This design was run with modified .lib files in place of the original ASAP7 PDK's. Gate delays, capacitances and power were changed (see the excerpt below), so these are not the results of the original ASAP7. The PDK's .lef, .gds and wire RC files are unchanged.

==> src/rtl/rr_arbiter.sv <==
// rr_arbiter: N-way arbiter with registered one-hot grant, fixed-priority or
// round-robin selection, and grant hold bounded by MAX_HOLD while others wait.
module rr_arbiter #(
    parameter int N        = 16,
    parameter int MAX_HOLD = 4,
    parameter int IDXW     = $clog2(N)
) (
    input  logic            clock,
    input  logic            reset,
    input  logic            en,
    input  logic            rr_mode,
    input  logic [N-1:0]    req,
    output logic [N-1:0]    gnt,
    output logic            gnt_valid,
    output logic [IDXW-1:0] gnt_idx,
    output logic            req_up
);
    localparam int HW = $clog2(MAX_HOLD + 1);
    localparam logic [HW-1:0] LAST = HW'(MAX_HOLD - 1);

    logic            busy;
    logic [IDXW-1:0] owner, ptr, fix_w, rr_w, win;
    logic [HW-1:0]   hold_cnt;
    logic [N-1:0]    own_mask, cand;
    logic            others, keep;

    assign req_up   = |req;
    assign own_mask = {{(N-1){1'b0}}, 1'b1} << owner;
    assign others   = |(req & ~own_mask);
    assign keep     = busy && req[owner] && (hold_cnt < LAST || !others);
    // Reaching here with the owner still requesting means tenure expired.
    assign cand     = (busy && req[owner]) ? (req & ~own_mask) : req;
    assign win      = rr_mode ? rr_w : fix_w;

    always_comb begin
        fix_w = '0;
        for (int i = 0; i < N; i++)
            if (cand[i]) fix_w = IDXW'(i);
    end

    // Scan offsets from far to near so the nearest index after ptr wins.
    always_comb begin
        rr_w = '0;
        for (int k = N - 1; k >= 0; k--)
            if (cand[(int'(ptr) + 1 + k) % N]) rr_w = IDXW'((int'(ptr) + 1 + k) % N);
    end

    always_ff @(posedge clock or posedge reset) begin
        if (reset) begin
            busy      <= 1'b0;
            owner     <= '0;
            ptr       <= IDXW'(N - 1);
            hold_cnt  <= '0;
            gnt       <= '0;
            gnt_valid <= 1'b0;
            gnt_idx   <= '0;
        end else if (!en || (!keep && !(|cand))) begin
            busy      <= 1'b0;
            hold_cnt  <= '0;
            gnt       <= '0;
            gnt_valid <= 1'b0;
            gnt_idx   <= '0;
        end else if (keep) begin
            hold_cnt <= (hold_cnt == LAST) ? '0 : hold_cnt + 1'b1;
        end else begin
            busy      <= 1'b1;
            owner     <= win;
            ptr       <= win;
            hold_cnt  <= '0;
            gnt       <= {{(N-1){1'b0}}, 1'b1} << win;
            gnt_valid <= 1'b1;
            gnt_idx   <= win;
        end
    end
endmodule

==> config.mk <==
export PLATFORM = asap7
export DESIGN_NAME = rr_arbiter
export DESIGN_NICKNAME = d
export VERILOG_FILES = /design/src/rtl/rr_arbiter.sv
export SDC_FILE = /design/constraint.sdc
export NUM_CORES = 1
export LEC_CHECK = 0
export BUFFER_PORTS_ARGS = -buffer_cell BUFx4_ASAP7_75t_R
export CORE_ASPECT_RATIO = 1.75
export CORE_UTILIZATION = 60
export CORNER = TC
export CTS_BUF_LIST = BUFx8_ASAP7_75t_R
export CTS_CLUSTER_DIAMETER = 8
export DETAILED_ROUTE_END_ITERATION = 10
export HOLD_SLACK_MARGIN = 10.0
export PLACE_DENSITY = 0.85
export SYNTH_ARGS = -nofsm -noshare
export SYNTH_HDL_FRONTEND = slang
export SYNTH_SLANG_ARGS = --single-unit
export TC_NLDM_LIB_FILES = /design/modified/asap7sc7p5t_AO_RVT_TT_nldm_211120.lib /design/modified/asap7sc7p5t_INVBUF_RVT_TT_nldm_220122.lib /design/modified/asap7sc7p5t_OA_RVT_TT_nldm_211120.lib /design/modified/asap7sc7p5t_SIMPLE_RVT_TT_nldm_211120.lib /design/modified/asap7sc7p5t_SEQ_RVT_TT_nldm_220123.lib
export TNS_END_PERCENT = 50
==> constraint.sdc <==
# times in ps, capacitances in fF
create_clock -name clock -period 1575 [get_ports clock]
set_clock_uncertainty 20 [all_clocks]
set_input_delay 157.5 -clock clock [delete_from_list [all_inputs] [get_ports clock]]
set_output_delay 157.5 -clock clock [all_outputs]
set_load 1 [all_outputs]
==> asap7_excerpts/config.mk <==
# Excerpt of asap7/config.mk
# The design's config.mk overrides what is set with ?=.
export DONT_USE_CELLS          = *x1p*_ASAP7* *xp*_ASAP7*
export DONT_USE_CELLS          += SDF* ICG*
export PLACE_DENSITY ?= 0.60
export MIN_ROUTING_LAYER       ?= M2
export MIN_CLK_ROUTING_LAYER   ?= M4
export MAX_ROUTING_LAYER       ?= M7
==> asap7_excerpts/tech.lef <==
# Excerpt of asap7/lef/asap7_tech_1x_201209.lef
LAYER M1
  TYPE ROUTING ;
  DIRECTION VERTICAL ;
  PITCH 0.036 ;
  WIDTH 0.018 ;
END M1
LAYER M2
  TYPE ROUTING ;
  DIRECTION HORIZONTAL ;
  WIDTH 0.018 ;
  PITCH 0.045 0.036 ;
END M2
LAYER M3
  TYPE ROUTING ;
  DIRECTION VERTICAL ;
  PITCH 0.036 ;
  WIDTH 0.018 ;
END M3
LAYER M4
  TYPE ROUTING ;
  DIRECTION HORIZONTAL ;
  PITCH 0.048 ;
  WIDTH 0.024 ;
END M4
LAYER M5
  TYPE ROUTING ;
  DIRECTION VERTICAL ;
  PITCH 0.048 ;
  WIDTH 0.024 ;
END M5
LAYER M6
  TYPE ROUTING ;
  DIRECTION HORIZONTAL ;
  PITCH 0.064 ;
  WIDTH 0.032 ;
END M6
LAYER M7
  TYPE ROUTING ;
  DIRECTION VERTICAL ;
  PITCH 0.064 ;
  WIDTH 0.032 ;
  TYPE ROUTING ;
  DIRECTION VERTICAL ;
END M7
# Excerpt of asap7/lef/asap7sc7p5t_28_R_1x_220121a.lef
SITE asap7sc7p5t
  CLASS CORE ;
  SIZE 0.054 BY 0.270 ;
END asap7sc7p5t
==> asap7_excerpts/setRC.tcl <==
# Excerpt of asap7/setRC.tcl
# kohm/um and fF/um, for estimates until the routed wires are extracted.
set_layer_rc -layer M2 -resistance 4.62311E-02 -capacitance 1.84542E-01
set_layer_rc -layer M3 -resistance 3.63251E-02 -capacitance 1.53955E-01
set_layer_rc -layer M4 -resistance 2.03083E-02 -capacitance 1.89434E-01
set_layer_rc -layer M5 -resistance 1.93005E-02 -capacitance 1.71593E-01
set_layer_rc -layer M6 -resistance 1.18619E-02 -capacitance 1.76146E-01
set_layer_rc -layer M7 -resistance 1.25311E-02 -capacitance 1.47030E-01
set_wire_rc -signal -resistance 3.23151E-02 -capacitance 1.73323E-01
set_wire_rc -clock -resistance 5.13971E-02 -capacitance 1.44549E-01
==> asap7_excerpts/modified/cells.lib <==
/* modified .lib (not the original values) */
/* An excerpt, not the whole library; the values are the modified ones that the flow read. It holds,
   for a selection of cell families, the type with the most total area after synthesis of run 1. It
   also covers part of the worst setup path after synthesis of run 1. Delay tables are given for
   some arcs of that path, cut to the rows and columns near its slews and loads. Where several
   tables fit an arc's edges, the slowest sets its delay; tables that set no delay on this path are
   left out. Further tables are examples, with their first few index points only. Units and nominal
   conditions, the same in each file, are given once. Everything else is left out. */
/* /design/modified/asap7sc7p5t_AO_RVT_TT_nldm_211120.lib (modified) */
library (asap7sc7p5t_AO_RVT_TT_nldm_211120) {
  delay_model : table_lookup;
  capacitive_load_unit (1,ff);
  leakage_power_unit : "1pW";
  time_unit : "1ps";
  voltage_unit : "1V";
  nom_voltage : 0.7;
  lu_table_template (delay_template_7x7_x1) {
    variable_1 : input_net_transition;
    variable_2 : total_output_net_capacitance;
  }
  cell (AO21x1_ASAP7_75t_R) {
    area : 0.08748;
    leakage_power () {
      value : 60.6665;
    }
    pin (Y) {
      direction : output;
      function : "(A1 * A2) + (B)";
    }
    pin (A1) {
      direction : input;
      capacitance : 0.400338;
    }
    pin (A2) {
      direction : input;
      capacitance : 0.410414;
    }
    pin (B) {
      direction : input;
      capacitance : 0.410931;
    }
  }
  cell (AO32x1_ASAP7_75t_R) {
    area : 0.11664;
    pin (Y) {
      direction : output;
      function : "(A1 * A2 * A3) + (B1 * B2)";
      timing () {
        related_pin : "A2";
        timing_sense : positive_unate;
        timing_type : combinational;
        when : "(A1 * A3 * B1 * !B2)";
        cell_rise (delay_template_7x7_x1) {
          index_1 ("10, 20, 40");
          index_2 ("0.72, 1.44");
          values ( \
            "20.2143, 23.411", \
            "22.2506, 25.4435", \
            "25.7813, 29.0382" \
          );
        }
      }
    }
    pin (A1) {
      direction : input;
      capacitance : 0.361727;
    }
    pin (A2) {
      direction : input;
      capacitance : 0.300148;
    }
    pin (A3) {
      direction : input;
      capacitance : 0.335035;
    }
    pin (B1) {
      direction : input;
      capacitance : 0.318997;
    }
    pin (B2) {
      direction : input;
      capacitance : 0.288816;
    }
  }
}
/* /design/modified/asap7sc7p5t_INVBUF_RVT_TT_nldm_220122.lib (modified) */
library (asap7sc7p5t_INVBUF_RVT_TT_nldm_211120) {
  lu_table_template (delay_template_7x7_x1) {
    variable_1 : input_net_transition;
    variable_2 : total_output_net_capacitance;
  }
  cell (BUFx2_ASAP7_75t_R) {
    area : 0.0729;
    leakage_power () {
      value : 99.591;
    }
    pin (Y) {
      direction : output;
      function : "A";
      timing () {
        related_pin : "A";
        timing_sense : positive_unate;
        timing_type : combinational;
        cell_rise (delay_template_7x7_x1) {
          index_1 ("5, 10");
          index_2 ("1.44, 2.88");
          values ( \
            "11.9974, 14.3463", \
            "13.2567, 15.5563" \
          );
        }
      }
    }
    pin (A) {
      direction : input;
      capacitance : 0.427423;
    }
  }
  cell (BUFx6f_ASAP7_75t_R) {
    area : 0.1458;
    pin (Y) {
      direction : output;
      function : "A";
      timing () {
        related_pin : "A";
        timing_sense : positive_unate;
        timing_type : combinational;
        cell_fall (delay_template_7x7_x1) {
          index_1 ("10, 20, 40");
          index_2 ("2.88, 5.76, 11.52");
          values ( \
            "12.3801, 13.9553, 16.5925", \
            "14.8823, 16.4352, 19.0727", \
            "19.0916, 20.7216, 23.4507" \
          );
        }
      }
    }
    pin (A) {
      direction : input;
      capacitance : 0.962296;
    }
  }
  cell (INVx1_ASAP7_75t_R) {
    area : 0.04374;
    leakage_power () {
      value : 34.2764;
    }
    pin (Y) {
      direction : output;
      function : "!A";
      timing () {
        related_pin : "A";
        timing_sense : negative_unate;
        timing_type : combinational;
        cell_fall (delay_template_7x7_x1) {
          index_1 ("5, 10");
          index_2 ("0.72, 1.44");
          values ( \
            "5.1044, 7.13679", \
            "6.55607, 8.63566" \
          );
        }
      }
    }
    pin (A) {
      direction : input;
      capacitance : 0.495942;
    }
  }
}
/* /design/modified/asap7sc7p5t_OA_RVT_TT_nldm_211120.lib (modified) */
library (asap7sc7p5t_OA_RVT_TT_nldm_211120) {
  lu_table_template (delay_template_7x7_x1) {
    variable_1 : input_net_transition;
    variable_2 : total_output_net_capacitance;
  }
  power_lut_template (power_template_7x7_x1) {
    variable_1 : input_transition_time;
    variable_2 : total_output_net_capacitance;
  }
  cell (OA21x2_ASAP7_75t_R) {
    area : 0.10206;
    leakage_power () {
      value : 147.592;
    }
    pin (Y) {
      direction : output;
      function : "(A1 * B) + (A2 * B)";
      internal_power () {
        related_pin : "B";
        when : "(!A1 * A2)";
        rise_power (power_template_7x7_x1) {
          index_1 ("5, 10");
          index_2 ("1.44, 2.88");
          values ( \
            "0.156185, 0.163733", \
            "0.152855, 0.160175" \
          );
        }
      }
    }
    pin (A1) {
      direction : input;
      capacitance : 0.521403;
    }
    pin (A2) {
      direction : input;
      capacitance : 0.549798;
    }
    pin (B) {
      direction : input;
      capacitance : 0.538295;
    }
  }
  cell (OA222x2_ASAP7_75t_R) {
    area : 0.17496;
    pin (Y) {
      direction : output;
      function : "(A1 * B1 * C1) + (A1 * B1 * C2) + (A1 * B2 * C1) + (A1 * B2 * C2) + (A2 * B1 * C1) + (A2 * B1 * C2) + (A2 * B2 * C1) + (A2 * B2 * C2)";
      timing () {
        related_pin : "A2";
        timing_sense : positive_unate;
        timing_type : combinational;
        when : "(!A1 * !B1 * B2 * !C1 * C2)";
        cell_fall (delay_template_7x7_x1) {
          index_1 ("5, 10");
          index_2 ("2.88, 5.76, 11.52");
          values ( \
            "37.4646, 44.8221, 57.1787", \
            "38.9498, 46.3083, 58.6752" \
          );
        }
      }
    }
    pin (A1) {
      direction : input;
      capacitance : 0.553727;
    }
    pin (A2) {
      direction : input;
      capacitance : 0.512704;
    }
    pin (B1) {
      direction : input;
      capacitance : 0.511921;
    }
    pin (B2) {
      direction : input;
      capacitance : 0.468977;
    }
    pin (C1) {
      direction : input;
      capacitance : 0.515573;
    }
    pin (C2) {
      direction : input;
      capacitance : 0.484276;
    }
  }
}
/* /design/modified/asap7sc7p5t_SIMPLE_RVT_TT_nldm_211120.lib (modified) */
library (asap7sc7p5t_SIMPLE_RVT_TT_nldm_211120) {
  lu_table_template (delay_template_7x7_x1) {
    variable_1 : input_net_transition;
    variable_2 : total_output_net_capacitance;
  }
  power_lut_template (power_template_7x7_x1) {
    variable_1 : input_transition_time;
    variable_2 : total_output_net_capacitance;
  }
  cell (AND2x2_ASAP7_75t_R) {
    area : 0.08748;
    leakage_power () {
      value : 94.3652;
    }
    pin (Y) {
      direction : output;
      function : "(A * B)";
      timing () {
        related_pin : "A";
        timing_sense : positive_unate;
        timing_type : combinational;
        cell_rise (delay_template_7x7_x1) {
          index_1 ("5, 10, 20");
          index_2 ("1.44, 2.88, 5.76");
          values ( \
            "17.267, 20.451, 25.983", \
            "18.3433, 21.5178, 27.071", \
            "20.3947, 23.5637, 29.1027" \
          );
        }
      }
      internal_power () {
        related_pin : "B";
        rise_power (power_template_7x7_x1) {
          index_1 ("5, 10");
          index_2 ("1.44, 2.88, 5.76");
          values ( \
            "0.211867, 0.221459, 0.231281", \
            "0.207775, 0.217262, 0.227308" \
          );
        }
      }
    }
    pin (A) {
      direction : input;
      capacitance : 0.343161;
    }
    pin (B) {
      direction : input;
      capacitance : 0.373689;
    }
  }
  cell (NAND2x1_ASAP7_75t_R) {
    area : 0.08748;
    leakage_power () {
      value : 55.6537;
    }
    pin (Y) {
      direction : output;
      function : "(!A) + (!B)";
      timing () {
        related_pin : "A";
        timing_sense : negative_unate;
        timing_type : combinational;
        cell_rise (delay_template_7x7_x1) {
          index_1 ("5, 10, 20");
          index_2 ("0.72, 1.44");
          values ( \
            "7.05643, 9.07208", \
            "8.2229, 10.3047", \
            "10.7105, 12.7531" \
          );
        }
      }
    }
    pin (A) {
      direction : input;
      capacitance : 0.821852;
    }
    pin (B) {
      direction : input;
      capacitance : 0.821975;
    }
  }
  cell (NOR2x1_ASAP7_75t_R) {
    area : 0.08748;
    leakage_power () {
      value : 71.3946;
    }
    pin (Y) {
      direction : output;
      function : "(!A * !B)";
      timing () {
        related_pin : "B";
        timing_sense : negative_unate;
        timing_type : combinational;
        cell_rise (delay_template_7x7_x1) {
          index_1 ("5, 10, 20, 40");
          index_2 ("1.44, 2.88");
          values ( \
            "9.48846, 14.3375", \
            "10.82, 15.6165", \
            "13.4514, 18.3796", \
            "17.3518, 23.6815" \
          );
        }
      }
    }
    pin (A) {
      direction : input;
      capacitance : 0.730993;
    }
    pin (B) {
      direction : input;
      capacitance : 0.742541;
    }
  }
  cell (OR3x1_ASAP7_75t_R) {
    area : 0.08748;
    leakage_power () {
      value : 51.369;
    }
    pin (Y) {
      direction : output;
      function : "(A) + (B) + (C)";
    }
    pin (A) {
      direction : input;
      capacitance : 0.514613;
    }
    pin (B) {
      direction : input;
      capacitance : 0.481164;
    }
    pin (C) {
      direction : input;
      capacitance : 0.481413;
    }
  }
  cell (OR4x1_ASAP7_75t_R) {
    area : 0.10206;
    pin (Y) {
      direction : output;
      function : "(A) + (B) + (C) + (D)";
      timing () {
        related_pin : "C";
        timing_sense : positive_unate;
        timing_type : combinational;
        cell_fall (delay_template_7x7_x1) {
          index_1 ("10, 20, 40");
          index_2 ("1.44, 2.88, 5.76");
          values ( \
            "31.2305, 36.2517, 44.6381", \
            "32.7785, 37.7861, 46.1804", \
            "35.7008, 40.7003, 49.0778" \
          );
        }
      }
    }
    pin (A) {
      direction : input;
      capacitance : 0.518672;
    }
    pin (B) {
      direction : input;
      capacitance : 0.480114;
    }
    pin (C) {
      direction : input;
      capacitance : 0.476566;
    }
    pin (D) {
      direction : input;
      capacitance : 0.493492;
    }
  }
  cell (TIEHIx1_ASAP7_75t_R) {
    area : 0.04374;
    leakage_power () {
      value : 0.675161;
    }
    pin (H) {
      direction : output;
      function : "1";
    }
  }
  cell (XNOR2x2_ASAP7_75t_R) {
    area : 0.16038;
    leakage_power () {
      value : 118.269;
    }
    pin (Y) {
      direction : output;
      function : "(A * B) + (!A * !B)";
      timing () {
        related_pin : "A";
        timing_sense : positive_unate;
        timing_type : combinational;
        when : "B";
        cell_rise (delay_template_7x7_x1) {
          index_1 ("5, 10");
          index_2 ("1.44, 2.88, 5.76");
          values ( \
            "17.6518, 20.6308, 25.7467", \
            "18.5825, 21.5612, 26.6781" \
          );
        }
      }
    }
    pin (A) {
      direction : input;
      capacitance : 0.797577;
    }
    pin (B) {
      direction : input;
      capacitance : 0.771085;
    }
  }
}
/* /design/modified/asap7sc7p5t_SEQ_RVT_TT_nldm_220123.lib (modified) */
library (asap7sc7p5t_SEQ_RVT_TT_nldm_220123) {
  lu_table_template (delay_template_7x7) {
    variable_1 : input_net_transition;
    variable_2 : total_output_net_capacitance;
  }
  power_lut_template (passive_power_template_7x1) {
    variable_1 : input_transition_time;
  }
  cell (DFFASRHQNx1_ASAP7_75t_R) {
    area : 0.37908;
    leakage_power () {
      value : 124.079;
    }
    pin (QN) {
      direction : output;
      function : "IQN";
      timing () {
        related_pin : "CLK";
        timing_sense : non_unate;
        timing_type : rising_edge;
        cell_rise (delay_template_7x7) {
          index_1 ("5, 10, 20");
          index_2 ("0.72, 1.44, 2.88");
          values ( \
            "52.3117, 57.6021, 66.3016", \
            "54.0709, 59.3595, 68.065", \
            "57.4934, 62.7997, 71.4958" \
          );
        }
      }
    }
    pin (CLK) {
      direction : input;
      capacitance : 0.421238;
      internal_power () {
        when : "(!D * !RESETN * !SETN * !QN)";
        rise_power (passive_power_template_7x1) {
          index_1 ("5, 10");
          values ( \
            "0.259004, 0.256185" \
          );
        }
      }
    }
    pin (D) {
      direction : input;
      capacitance : 0.511128;
    }
    pin (RESETN) {
      direction : input;
      capacitance : 0.673209;
    }
    pin (SETN) {
      direction : input;
      capacitance : 0.9823;
    }
    ff (IQN,IQNN) {
      clear : "!SETN";
      clocked_on : "CLK";
      next_state : "!D";
      preset : "!RESETN";
    }
  }
}
# results with the modified .lib
# == After elaboration in Yosys (flattened, before gate mapping) ==
# Cells that the tools add are included.
# word_totals
reg_bits,32
inputBits,20
output_inout_bits,22
elab_cells,186
# op_classes
n_addsub,17
order_cmp,18
n_eq_ne,2
shifts,2
n_mux,92
n_bitwise,20
n_reduce_logical,29
# op_table
operator,count
adder 32 x 5 -> 32 bit (second input constant),8
2-to-1 mux 4 bit,33
adder 32 x 4 -> 32 bit (second input constant),4
less-than comparator 5 x 6 -> 1 bit (second input constant),16
binary-select mux 1 bit (select 4 bit),17
adder 32 x 3 -> 32 bit (second input constant),2
OR reduction 4 bit,16
2-to-1 mux 16 bit,3
OR reduction 16 bit,3
2-to-1 mux 1 bit,36
adder 32 x 2 -> 32 bit (second input constant),1
left shift 1 x 4 -> 16 bit (first input constant),2
AND 16 bit,1
NOT 16 bit,1
AND 1 bit,15
2-to-1 mux 3 bit,3
adder 4 x 1 -> 5 bit (second input constant),1
less-than comparator 4 x 5 -> 1 bit (second input constant),1
zero test 1 bit,4
adder 3 x 1 -> 3 bit (second input constant),1
equality test 3 x 2 -> 1 bit (second input constant),1
logical AND 1 bit,3
less-than comparator 3 x 2 -> 1 bit (second input constant),1
logical OR 1 bit,2
other kinds (4),5

# == Depth between registers and ports, before layout ==
# Gate-level depths: netlist of run 1.
# logic_depth
depth_word,27
depth_mapped,20
mapped_depth_nobuf,14

# == Worst setup path after synthesis of run 1 ==
# No wires, ideal clock.
# synth_timing
path_kind,input -> register
startpoint,input req[0]
endpoint,register gnt[10]
setup_ps,18.5
t_arrival_ps,560.2
t_required_ps,1536.5
slack_ps,976.2
stages,16
path_buffers,2
path_cell_list,INVx1 OA21x2 OA222x2 BUFx6f OA211x2 OR4x1 AO22x2 OR2x2 OA211x2 OA21x2 OA21x2 OA211x2 OA22x2 NOR2x1 AO32x1 BUFx2
# synth_via
elab_chain_len,27
word_cells_on_any_way,98
cone_classes,eq/ne (1); shift (1); mux (85); bitwise (1); reduce/logical (10)
# synth_lines
element,line,text
from (decl),12,"input logic [N-1:0] req,"
binary-select mux 1 bit (select 4 bit),"30, 32",
2-to-1 mux 1 bit (implied by the code),"30, 32",
logical AND 1 bit,"30, 32",
2-to-1 mux 16 bit,32,assign cand = (busy && req[owner]) ? (req & ~own_mask) : req;
binary-select mux 1 bit (select 4 bit),45,if (cand[(int'(ptr) + 1 + k) % N]) rr_w = IDXW'((int'(ptr) + 1 + k) % N);
2-to-1 mux 1 bit (implied by the code) (2 in a row),45,
2-to-1 mux 4 bit (16 in a row),45,
2-to-1 mux 4 bit,33,assign win = rr_mode ? rr_w : fix_w;
left shift 1 x 4 -> 16 bit,70,"gnt <= {{(N-1){1'b0}}, 1'b1} << win;"
2-to-1 mux 16 bit,63,end else if (keep) begin
2-to-1 mux 16 bit,57,end else if (!en || (!keep && !(|cand))) begin
to (signal assigned),70,
to (decl),13,"output logic [N-1:0] gnt,"
# Several ways; a longest one is shown, not always the timed one. The select of a mux whose other input is x is not followed.
# A chain may end at the register's enable or synchronous reset.

# == Worst setup path after layout of run 1 ==
# layout_timing
startpoint,register ptr[1]
endpoint,register gnt[10]
# layout_via
elab_chain_len,25
word_cells_on_any_way,84
cone_classes,add/sub (16); shift (1); mux (67)
# layout_lines
element,line,text
from (decl),22,"logic [IDXW-1:0] owner, ptr, fix_w, rr_w, win;"
from (signal assigned),52,ptr <= IDXW'(N - 1);
from (signal assigned),68,ptr <= win;
adder 4 x 1 -> 5 bit *,45,
adder 32 x 5 -> 32 bit,45,
binary-select mux 1 bit (select 4 bit),45,
2-to-1 mux 1 bit (implied by the code) (2 in a row),45,
2-to-1 mux 4 bit (15 in a row),45,
2-to-1 mux 4 bit *,45,
2-to-1 mux 4 bit *,33,
left shift 1 x 4 -> 16 bit *,70,
2-to-1 mux 16 bit *,63,
2-to-1 mux 16 bit *,57,
# Every way passes the cells marked *; elsewhere a longest branch is shown, timed or not. The select of a mux whose other input is x is not followed.

# == Cells and area after synthesis of run 1, for the excerpt's cell types ==
# synth_cell_usage
cell_type,count,total_area_um2
DFFASRHQNx1,32,12.131
OA21x2,58,5.919
AND2x2,46,4.024
AO21x1,42,3.674
BUFx2,50,3.645
OR3x1,38,3.324
AO32x1,27,3.149
NOR2x1,29,2.537
OR4x1,24,2.449
INVx1,50,2.187
NAND2x1,24,2.100
XNOR2x2,10,1.604
BUFx6f,3,0.437
OA222x2,1,0.175
TIEHIx1,1,0.044
other types (29),204,24.509
all cells,639,71.909

# == Cell delays on the worst setup path before layout of run 1 ==
# No wires, ideal clock.
# synth_path_start
path_kind,input -> register
port_arrival_ps,157.5
# synth_path_arcs
cell_type,arc,edge_in_out,input_slew_ps,output_load_fF,cell_delay_ps
INVx1,A to Y,rise to fall,0.0,0.52,3.1
OA21x2,A1 to Y,fall to fall,3.8,0.51,24.5
OA222x2,A2 to Y,fall to fall,9.5,3.38,40.1
BUFx6f,A to Y,fall to fall,23.3,5.90,17.2
OA211x2,A1 to Y,fall to fall,8.2,0.48,34.3
OR4x1,C to Y,fall to fall,14.1,1.92,33.5
AO22x2,B2 to Y,fall to fall,17.0,2.83,27.4
OR2x2,B to Y,fall to fall,13.8,0.46,17.5
OA211x2,A1 to Y,fall to fall,6.1,0.52,33.8
OA21x2,A1 to Y,fall to fall,14.3,0.52,27.6
OA21x2,A1 to Y,fall to fall,9.5,0.46,26.0
OA211x2,A1 to Y,fall to fall,9.3,0.47,34.6
OA22x2,B1 to Y,fall to fall,14.1,1.44,32.7
NOR2x1,B to Y,fall to rise,13.8,2.88,16.7
AO32x1,A2 to Y,rise to rise,25.7,0.43,21.9
BUFx2,A to Y,rise to rise,9.7,0.51,11.7
# synth_path_end
t_arrival_ps,560.2
t_required_ps,1536.5
slack_ps,976.2

# results with the modified .lib
==> flow_summary.json, run 1 <==
{
  "status": "completed",
  "dieArea_um2": 169,
  "post_cts_resized": 0,
  "grt_max_degree": 33,
  "fin_nets": 674,
  "seq_area_frac_synth_pct": 16.9,
  "num_vias": 6596,
  "drv_cap": 0,
  "clock_latency_ps": 32,
  "grt_pass1_wl_um": 2830,
  "syn_inst": 639,
  "hpwl_um": 1450,
  "cts_made_buffers": 5,
  "diodes": 0,
  "ys_ff_latch": 32,
  "root_buffer": "BUFx8",
  "m2_length_um": 481,
  "wl_per_cell_um": 2.45,
  "drtPass1Iterations": 4,
  "tightest_slew_ps": 219,
  "track_usage_pct": 12.9,
  "synth_comb_area_leader": "compound AO/OA/AOI/OAI gates",
  "syn_area_um2": 71.9,
  "m4_length_um": 192,
  "cts_sinks": 32,
  "slew_violations": 0,
  "cp_max_fo": 27,
  "overflow": 0,
  "io_buffers": 41,
  "antenna_left": 0,
  "finalHoldViolCount": 0,
  "drc": 0,
  "first_iter_violations": 219,
  "worst_ep_arrival_time_ps": 646,
  "gp_congestion": 0.671,
  "die_y_um": 16.5,
  "layout-drive-gt1-share_pct": 39.1,
  "min_path_type": "reg -> reg",
  "path_clk_slew_ps": 10,
  "grt_pass1_vias": 5871,
  "num_io_pins": 42,
  "core-area_um2": 117,
  "min_period_ps": 654,
  "setup_tns_ps": 0,
  "syn_area_per_cell_um2": 0.113,
  "critPathKind": "reg -> reg",
  "worstSetupStartpointType": "register",
  "final_common_cell": "OA21x2",
  "synth_cell_types": 44,
  "fmax_ghz": 1.53,
  "drt-vias-per-instance": 8.67,
  "setup_viol": 0,
  "synth-adder-area-share_pct": 0,
  "slew_headroom_pct": 31.6,
  "final_cell_mix": "OA21x2, INVx1, OA211x2, AND2x2, AO21x1",
  "synthSimpleGateAreaFrac_pct": 29.9,
  "cts_tree": "built",
  "chipWidth_um": 10.3,
  "htreeDepth": 2,
  "wl_m3_um": 1060,
  "area_delta_synth_final_pct": 6.49,
  "rows": 53,
  "cts_hold_buf": 0,
  "layout_worst_path_cycle_share_pct": 41.5,
  "cp.required_ps": 1568,
  "crit_path_end_kind": "register",
  "wl_um": 1870,
  "start_util_pct": 61.2,
  "synth-compound-area-share_pct": 40.3,
  "cts_setup_buffers": 0,
  "yosysWarningCount": 1,
  "rsz0062_at_grt": "false",
  "synth_xor_area_share_pct": 2.68,
  "cts_max_path_buffers": 2
}
## cell usage after synthesis (all sizes together)
library cell	number	area (um2)
AO21	42	3.67
NOR3	2	0.321
AO22	9	1.21
OR4	24	2.45
AOI211	5	0.875
OA221	1	0.233
AND5	1	0.117
XNOR2	10	1.60
NAND2	25	2.25
INV	51	2.27
XOR2	2	0.321
OA222	1	0.175
OA22	4	0.583
OR5	6	0.700
AO32	27	3.15
DFFASRHQN	32	12.1
TIEHI	1	0.0437
AND4	5	0.510
NAND3	2	0.321
AND2	47	4.17
NOR2	30	2.68
AOI221	5	1.02
OR3	38	3.32
AO221	9	1.31
AO33	1	0.146
OAI21	10	1.17
OAI22	2	0.292
OA211	48	5.60
AO31	2	0.467
OA21	58	5.92
OR2	23	2.01
AO211	2	0.467
AND3	30	2.62
BUF	64	5.04
OA31	3	0.656
AOI22	3	0.437
AOI21	14	1.63
## worst max-delay path: stages, from the launching register on
cell,delay [ps]
DFFASRHQNx1,131
INVx1,82
AND2x2,45
OA211x2,45
OR4x1,38
AO32x1,38
OR2x2,20
OA211x2,35
OA21x2,28
OA21x2,28
OA211x2,37
OA22x2,33
NOR2x1,22
AO32x1,26
## worst paths after layout
path / from / endpoint / slack [ps] / cells after the start
min: gnt[4]$_DFFE_PP0P_ / gnt[4]$_DFFE_PP0P_ / 43 / 2
min in group asynchronous: reset / gnt[3]$_DFFE_PP0P_ / 158 / 2
max reg2reg: ptr[1]$_DFFE_PP1P_ / gnt[10]$_DFFE_PP0P_ / 921 / 13
min reg2reg: gnt[4]$_DFFE_PP0P_ / gnt[4]$_DFFE_PP0P_ / 43 / 2
max: ptr[1]$_DFFE_PP1P_ / gnt[10]$_DFFE_PP0P_ / 921 / 13
max in group asynchronous: reset / ptr[1]$_DFFE_PP1P_ / 1288 / 2
## per-layer routing
metal | part of all wire [%] | GRT usage [%] | vias up
M7 | 0 | 0 | -
M6 | 0 | 0 | 0
M5 | 7.2 | 6.25 | 0
M4 | 10 | 2.13 | 110
M3 | 57 | 31.6 | 586
M2 | 26 | 22.0 | 3537
M1 | - | - | 2363
## kinds of logic (layout without fill, tap and decap cells)
logic type	Yosys count	in the layout
compound gates	246	246
simple gates	233	233
buf+inv	115	100
flops	32	32
xor+xnor	12	12
other cells	1	32
## area by class of cell
type	instances	area [um2]
fill	640	40.9
inverter	51	2.27
clock buffer	5	0.875
tap	106	3.09
sequential	32	12.1
clock inverter	3	0.204
timing repair buffer	41	4.18
multi-input combinational	491	52.4
tie	32	1.40
## sequential cells by signal, indices dropped and copies added, names as in the netlist
signal / cells
gnt_idx: 4
owner: 4
busy: 1
ptr: 4
hold_cnt: 3
gnt: 16
## per-stage QoR
step	area, um2	hold slack (ps)	std cells	utilization, %	worst slack [ps]
2_1_floorplan	73.3	54.3	670	-	976
3_3_place_gp	75.5	42.4	753	64.3	927
3_5_place_dp	75.5	42.8	753	64.3	922
4_1_cts	76.6	42.9	761	65.2	934
5_1_grt	76.6	45.3	761	65.2	908
6_report	76.6	42.8	761	65.2	921
Power of run 1 is not shown: default switching activity piles up to over one toggle a cycle in this logic, so the estimate is an artifact.
==> run 2, diff against run 1 <==
- clock period: 1575 -> 610 ps (I/O delays scaled with it)
# results with the modified .lib
==> run 2 against run 1 <==
  * First-iteration DRC count fell by 14%
  * Via count barely moved
  * Non-clock buffer count rose by 13
  * Register-to-register slack got worse by 900 ps
==> flow_summary.json, run 2 (synthesis gave the netlist of run 1 again) <==
{
  "diodes": 0,
  "rsz0062_at_grt": "false",
  "rows": 53,
  "first_iter_violations": 188,
  "worst_ep_arrival_time_ps": 586,
  "overflow": 0,
  "clock_latency_ps": 32,
  "num_io_pins": 42,
  "wl_per_cell_um": 2.48,
  "track_usage_pct": 13.3,
  "min_path_type": "in -> reg",
  "utilization_pct": 66.2,
  "dieArea_um2": 169,
  "htreeDepth": 2,
  "layout_worst_path_cycle_share_pct": 97.3,
  "stdcell_area_um2": 77.8,
  "num_vias": 6594,
  "area_delta_synth_final_pct": 8.15,
  "tightest_slew_ps": 217,
  "cts_tree": "built",
  "largest_register_ffs": 16,
  "fmax_ghz": 1.69,
  "fin_nets": 687,
  "min_period_ps": 593,
  "setup_viol": 0,
  "drc": 0,
  "cts_hold_buf": 0,
  "post_cts_resized": 0,
  "core-area_um2": 117,
  "die_y_um": 16.5,
  "layout-drive-gt1-share_pct": 40.3,
  "critPathKind": "reg -> reg",
  "finalHoldViolCount": 0,
  "final_common_cell": "OA21x2",
  "cp_max_fo": 16,
  "wl_um": 1920,
  "hpwl_um": 1540,
  "root_buffer": "BUFx8",
  "slew_headroom_pct": 32.1,
  "cp.required_ps": 603,
  "status": "completed",
  "path_clk_slew_ps": 10,
  "crit_path_end_kind": "register",
  "cts_sinks": 32,
  "cts_setup_buffers": 0,
  "setup_tns_ps": 0,
  "drtPass1Iterations": 4,
  "grt_pass1_wl_um": 2900,
  "slew_violations": 0,
  "grt_max_degree": 33,
  "cts_max_path_buffers": 2,
  "worstSetupStartpointType": "register",
  "dpl_cell_area_um2": 76.6,
  "chipWidth_um": 10.3,
  "dpl.cell_count": 766,
  "m4_length_um": 199,
  "drv_cap": 0,
  "final_cell_mix": "OA21x2, INVx1, OA211x2, AND2x2, AO21x1",
  "io_buffers": 41,
  "m2_length_um": 470,
  "drt-vias-per-instance": 8.52,
  "instances_no_fill": 774,
  "top_register": "gnt",
  "gp_congestion": 0.706,
  "cts_made_buffers": 5,
  "grt_pass1_vias": 5983,
  "start_util_pct": 61.2,
  "antenna_left": 0,
  "wl_m3_um": 1100
}
run 2: path summary, 6_finish.rpt:
path	startpoint	to	slack, ps	cells after the start
setup / recovery	owner[0]$_DFFE_PP0P_	gnt[12]$_DFFE_PP0P_	17	14
hold / removal	en	hold_cnt[1]$_DFF_PP0_	26	2
setup reg to reg	owner[0]$_DFFE_PP0P_	gnt[12]$_DFFE_PP0P_	17	14
hold reg to reg	gnt[5]$_DFFE_PP0P_	gnt[5]$_DFFE_PP0P_	42	2
max in group asynchronous	reset	ptr[2]$_DFFE_PP1P_	421	2
min in group asynchronous	reset	gnt_idx[1]$_DFFE_PP0P_	59	2
run 2: layout make-up:
class / instances / area [um2]
Clock buffer: 5 / 0.875
Clock inverter: 3 / 0.262
Fill cell: 666 / 39.7
Inverter: 51 / 2.27
Multi-Input combinational cell: 491 / 52.4
Sequential cell: 32 / 12.1
Tap cell: 106 / 3.09
Tie cell: 32 / 1.40
Timing Repair Buffer: 54 / 5.32
run 2: stage by stage:
step | hold slack (ps) | setup WS, ps
final | 25.6 | 16.7
after global routing | 24.8 | 7.05
after detailed placement | 42.1 | 27.5
after floorplan | 46.4 | 91.2
after global placement | 42.0 | 34.4
after CTS | 25.2 | 26.1
run 2: worst max-delay path, stage by stage, from the launching register on:
cell and delay (ps):
DFFASRHQNx1 82, BUFx3 29, AND2x2 22, AO32x1 52, OA211x2 50, OR4x1 40
AO32x1 39, OR2x2 20, OA211x2 34, OA21x2 29, OA21x2 29, OA211x2 38
OA22x2 34, NOR2x1 22, AO32x1 26
run 2: metal layers:
metal | up-vias | part of all wire [%] | track usage, %
M1 | 2389 | - | -
M5 | 2 | 7.4 | 6.27
M6 | 2 | 0 | 0.0372
M4 | 124 | 10 | 1.78
M3 | 584 | 57 | 33.0
M2 | 3493 | 25 | 22.4
M7 | - | 0.47 | 0.583
Power of run 2 is left out for the same reason.
==> run 3, diff against run 2 <==
- ABC_AREA: default -> 1
# results with the modified .lib
==> run 3 against run 2 <==
  * Register-to-register slack improved by 18 ps
  * Worst setup slack improved by 18 ps
  * Non-clock buffer count fell by 4
  * Global-route usage fell by 2.2 points
  * Final area rose by 6.8%
  * Synthesized cell count rose by 7.8%
  * Cell count rose by 9.8%
  * Highest routed layer is now M5
==> flow_summary.json, run 3 <==
{
  "cts_sinks": 32,
  "diodes": 0,
  "finalHoldViolCount": 0,
  "num_vias": 5610,
  "root_buffer": "BUFx8",
  "instances_no_fill": 850,
  "crit_top_cell": "NAND2x1",
  "start_util_pct": 61.6,
  "ys_ff_latch": 32,
  "grt_pass1_vias": 5544,
  "cp_max_fo": 18,
  "yosysTopAreaCell": "NAND2x1",
  "ys_top_cells_by_area": "NAND2x1, DFFASRHQNx1, NAND3x1",
  "wl_um": 1590,
  "area_delta_synth_final_pct": 9.84,
  "worst_ep_arrival_time_ps": 569,
  "layout-drive-gt1-share_pct": 18.6,
  "drt-vias-per-instance": 6.60,
  "synth_commonest_cells": "NAND2x1, INVx1, NAND3x1",
  "stdcell_area_um2": 83.0,
  "dpl.cell_count": 843,
  "final_cell_mix": "NAND2x1, INVx1, NAND3x1, AOI21x1, NOR2x1",
  "drtPass1Iterations": 4,
  "drc": 0,
  "yosysWarningCount": 1,
  "max_stage_delay_ps": 103,
  "cts_hold_buf": 0,
  "overflow": 0,
  "largest_register_ffs": 16,
  "worstSetupStartpointType": "register",
  "syn_inst": 689,
  "dieArea_um2": 177,
  "final_common_cell": "NAND2x1",
  "fin_nets": 762,
  "cts_tree": "built",
  "dpl_cell_area_um2": 82.0,
  "setup_tns_ps": 0,
  "htreeDepth": 2,
  "grt_max_degree": 33,
  "slew_headroom_pct": 31.0,
  "min_period_ps": 576,
  "crit_path_end_kind": "register",
  "syn_area_per_cell_um2": 0.110,
  "setup_viol": 0,
  "syn_area_um2": 75.6,
  "hpwl_um": 1380,
  "io_buffers": 41,
  "seq_area_frac_synth_pct": 16.0,
  "drv_cap": 0,
  "grt_pass1_wl_um": 2550,
  "die_y_um": 16.8,
  "gp_congestion": 0.685,
  "track_usage_pct": 11.1,
  "m4_length_um": 83,
  "cp_slowest_cell": "DFFASRHQNx1",
  "setup_ws_ps": 34.5,
  "fmax_ghz": 1.74,
  "cp.required_ps": 603,
  "fillerInstances": 672,
  "antenna_left": 0,
  "clock_latency_ps": 31,
  "synthArstFlopShare_pct": 100,
  "layout_worst_path_cycle_share_pct": 94.4,
  "num_io_pins": 42,
  "core-area_um2": 123,
  "chipWidth_um": 10.5,
  "synth.most_common_cell": "NAND2x1",
  "synth_cell_types": 36,
  "first_iter_violations": 90,
  "rsz0062_at_grt": "false",
  "wl_per_cell_um": 1.87,
  "rows": 54,
  "wl_m3_um": 981,
  "path_clk_slew_ps": 10,
  "critPathKind": "reg -> reg",
  "cts_max_path_buffers": 2,
  "pre_cts_slack_ps": 42.8,
  "yosysTopAreaCellShare_pct": 24.4,
  "tightest_slew_ps": 221,
  "ys.flop_type": "DFFASRHQNx1",
  "dr.max_layer_used": "M5",
  "min_path_type": "in -> reg",
  "cts_setup_buffers": 0,
  "top_register": "gnt",
  "cts_made_buffers": 5,
  "post_cts_resized": 0,
  "status": "completed",
  "m2_length_um": 445,
  "slew_violations": 0
}
==> run 3: cell types whose count changed after synthesis, sizes merged, moves of 36 or more <==
cell	change
AND2	-36
INV	+48
OA211	-46
OA21	-46
NAND3	+65
NAND2	+207
AOI21	+45
==> run 3: cell type report <==
cell class / instances / area, um2 / area share, %
Clock buffer: 5 / 0.875 / 1.05
Clock inverter: 2 / 0.175 / 0.211
Inverter: 99 / 4.58 / 5.51
Multi-Input combinational cell: 522 / 55.8 / 67.1
Sequential cell: 32 / 12.1 / 14.6
Tap cell: 108 / 3.15 / 3.79
Tie cell: 32 / 1.40 / 1.69
Timing Repair Buffer: 50 / 4.97 / 5.99
==> run 3: path summary, 6_finish.rpt <==
path,startpoint,end,slack (ps),cells after the start
min,en,busy$_DFFE_PP0P_,29,2
max,owner[1]$_DFFE_PP0P_,gnt[0]$_DFFE_PP0P_,34,28
min reg2reg,gnt_idx[1]$_DFFE_PP0P_,gnt_idx[1]$_DFFE_PP0P_,39,1
max in group asynchronous,reset,ptr[0]$_DFFE_PP1P_,419,2
min in group asynchronous,reset,gnt_idx[2]$_DFFE_PP0P_,62,2
max reg2reg,owner[1]$_DFFE_PP0P_,gnt[0]$_DFFE_PP0P_,34,28
==> run 3: metal layers <==
metal	global-route usage, %	up-vias
M7	0	-
M6	0	0
M5	3.97	0
M4	1.40	70
M3	28.7	290
M2	18.8	3030
M1	-	2220
==> run 3: through the flow <==
step / hold slack [ps] / util (%)
6_report: 28.9 / 67.6
5_1_grt: 28.0 / 67.6
4_1_cts: 28.9 / 67.6
3_5_place_dp: 39.3 / 66.7
3_3_place_gp: 37.9 / 66.7
2_1_floorplan: 35.9 / -
==> run 3: worst max-delay path: cells and delay by family (launching register included) <==
kind                   cells  cell delay, ps
AOI/OAI and AO/OA          6             171
buffers and inverters      1              22
and+or+nand+nor           21             228
DFF                        1             103
==> run 3: cells by family after synthesis <==
logic type             Yosys count  synth area share (%)
flip-flops                      32                  16.0
AO/OA/AOI/OAI                  111                  16.5
XOR/XNOR                         6                  1.27
other                            1                0.0579
AND/OR/NAND/NOR                405                  56.0
buffers and inverters          134                  10.1
Power of run 3 is left out for the same reason.
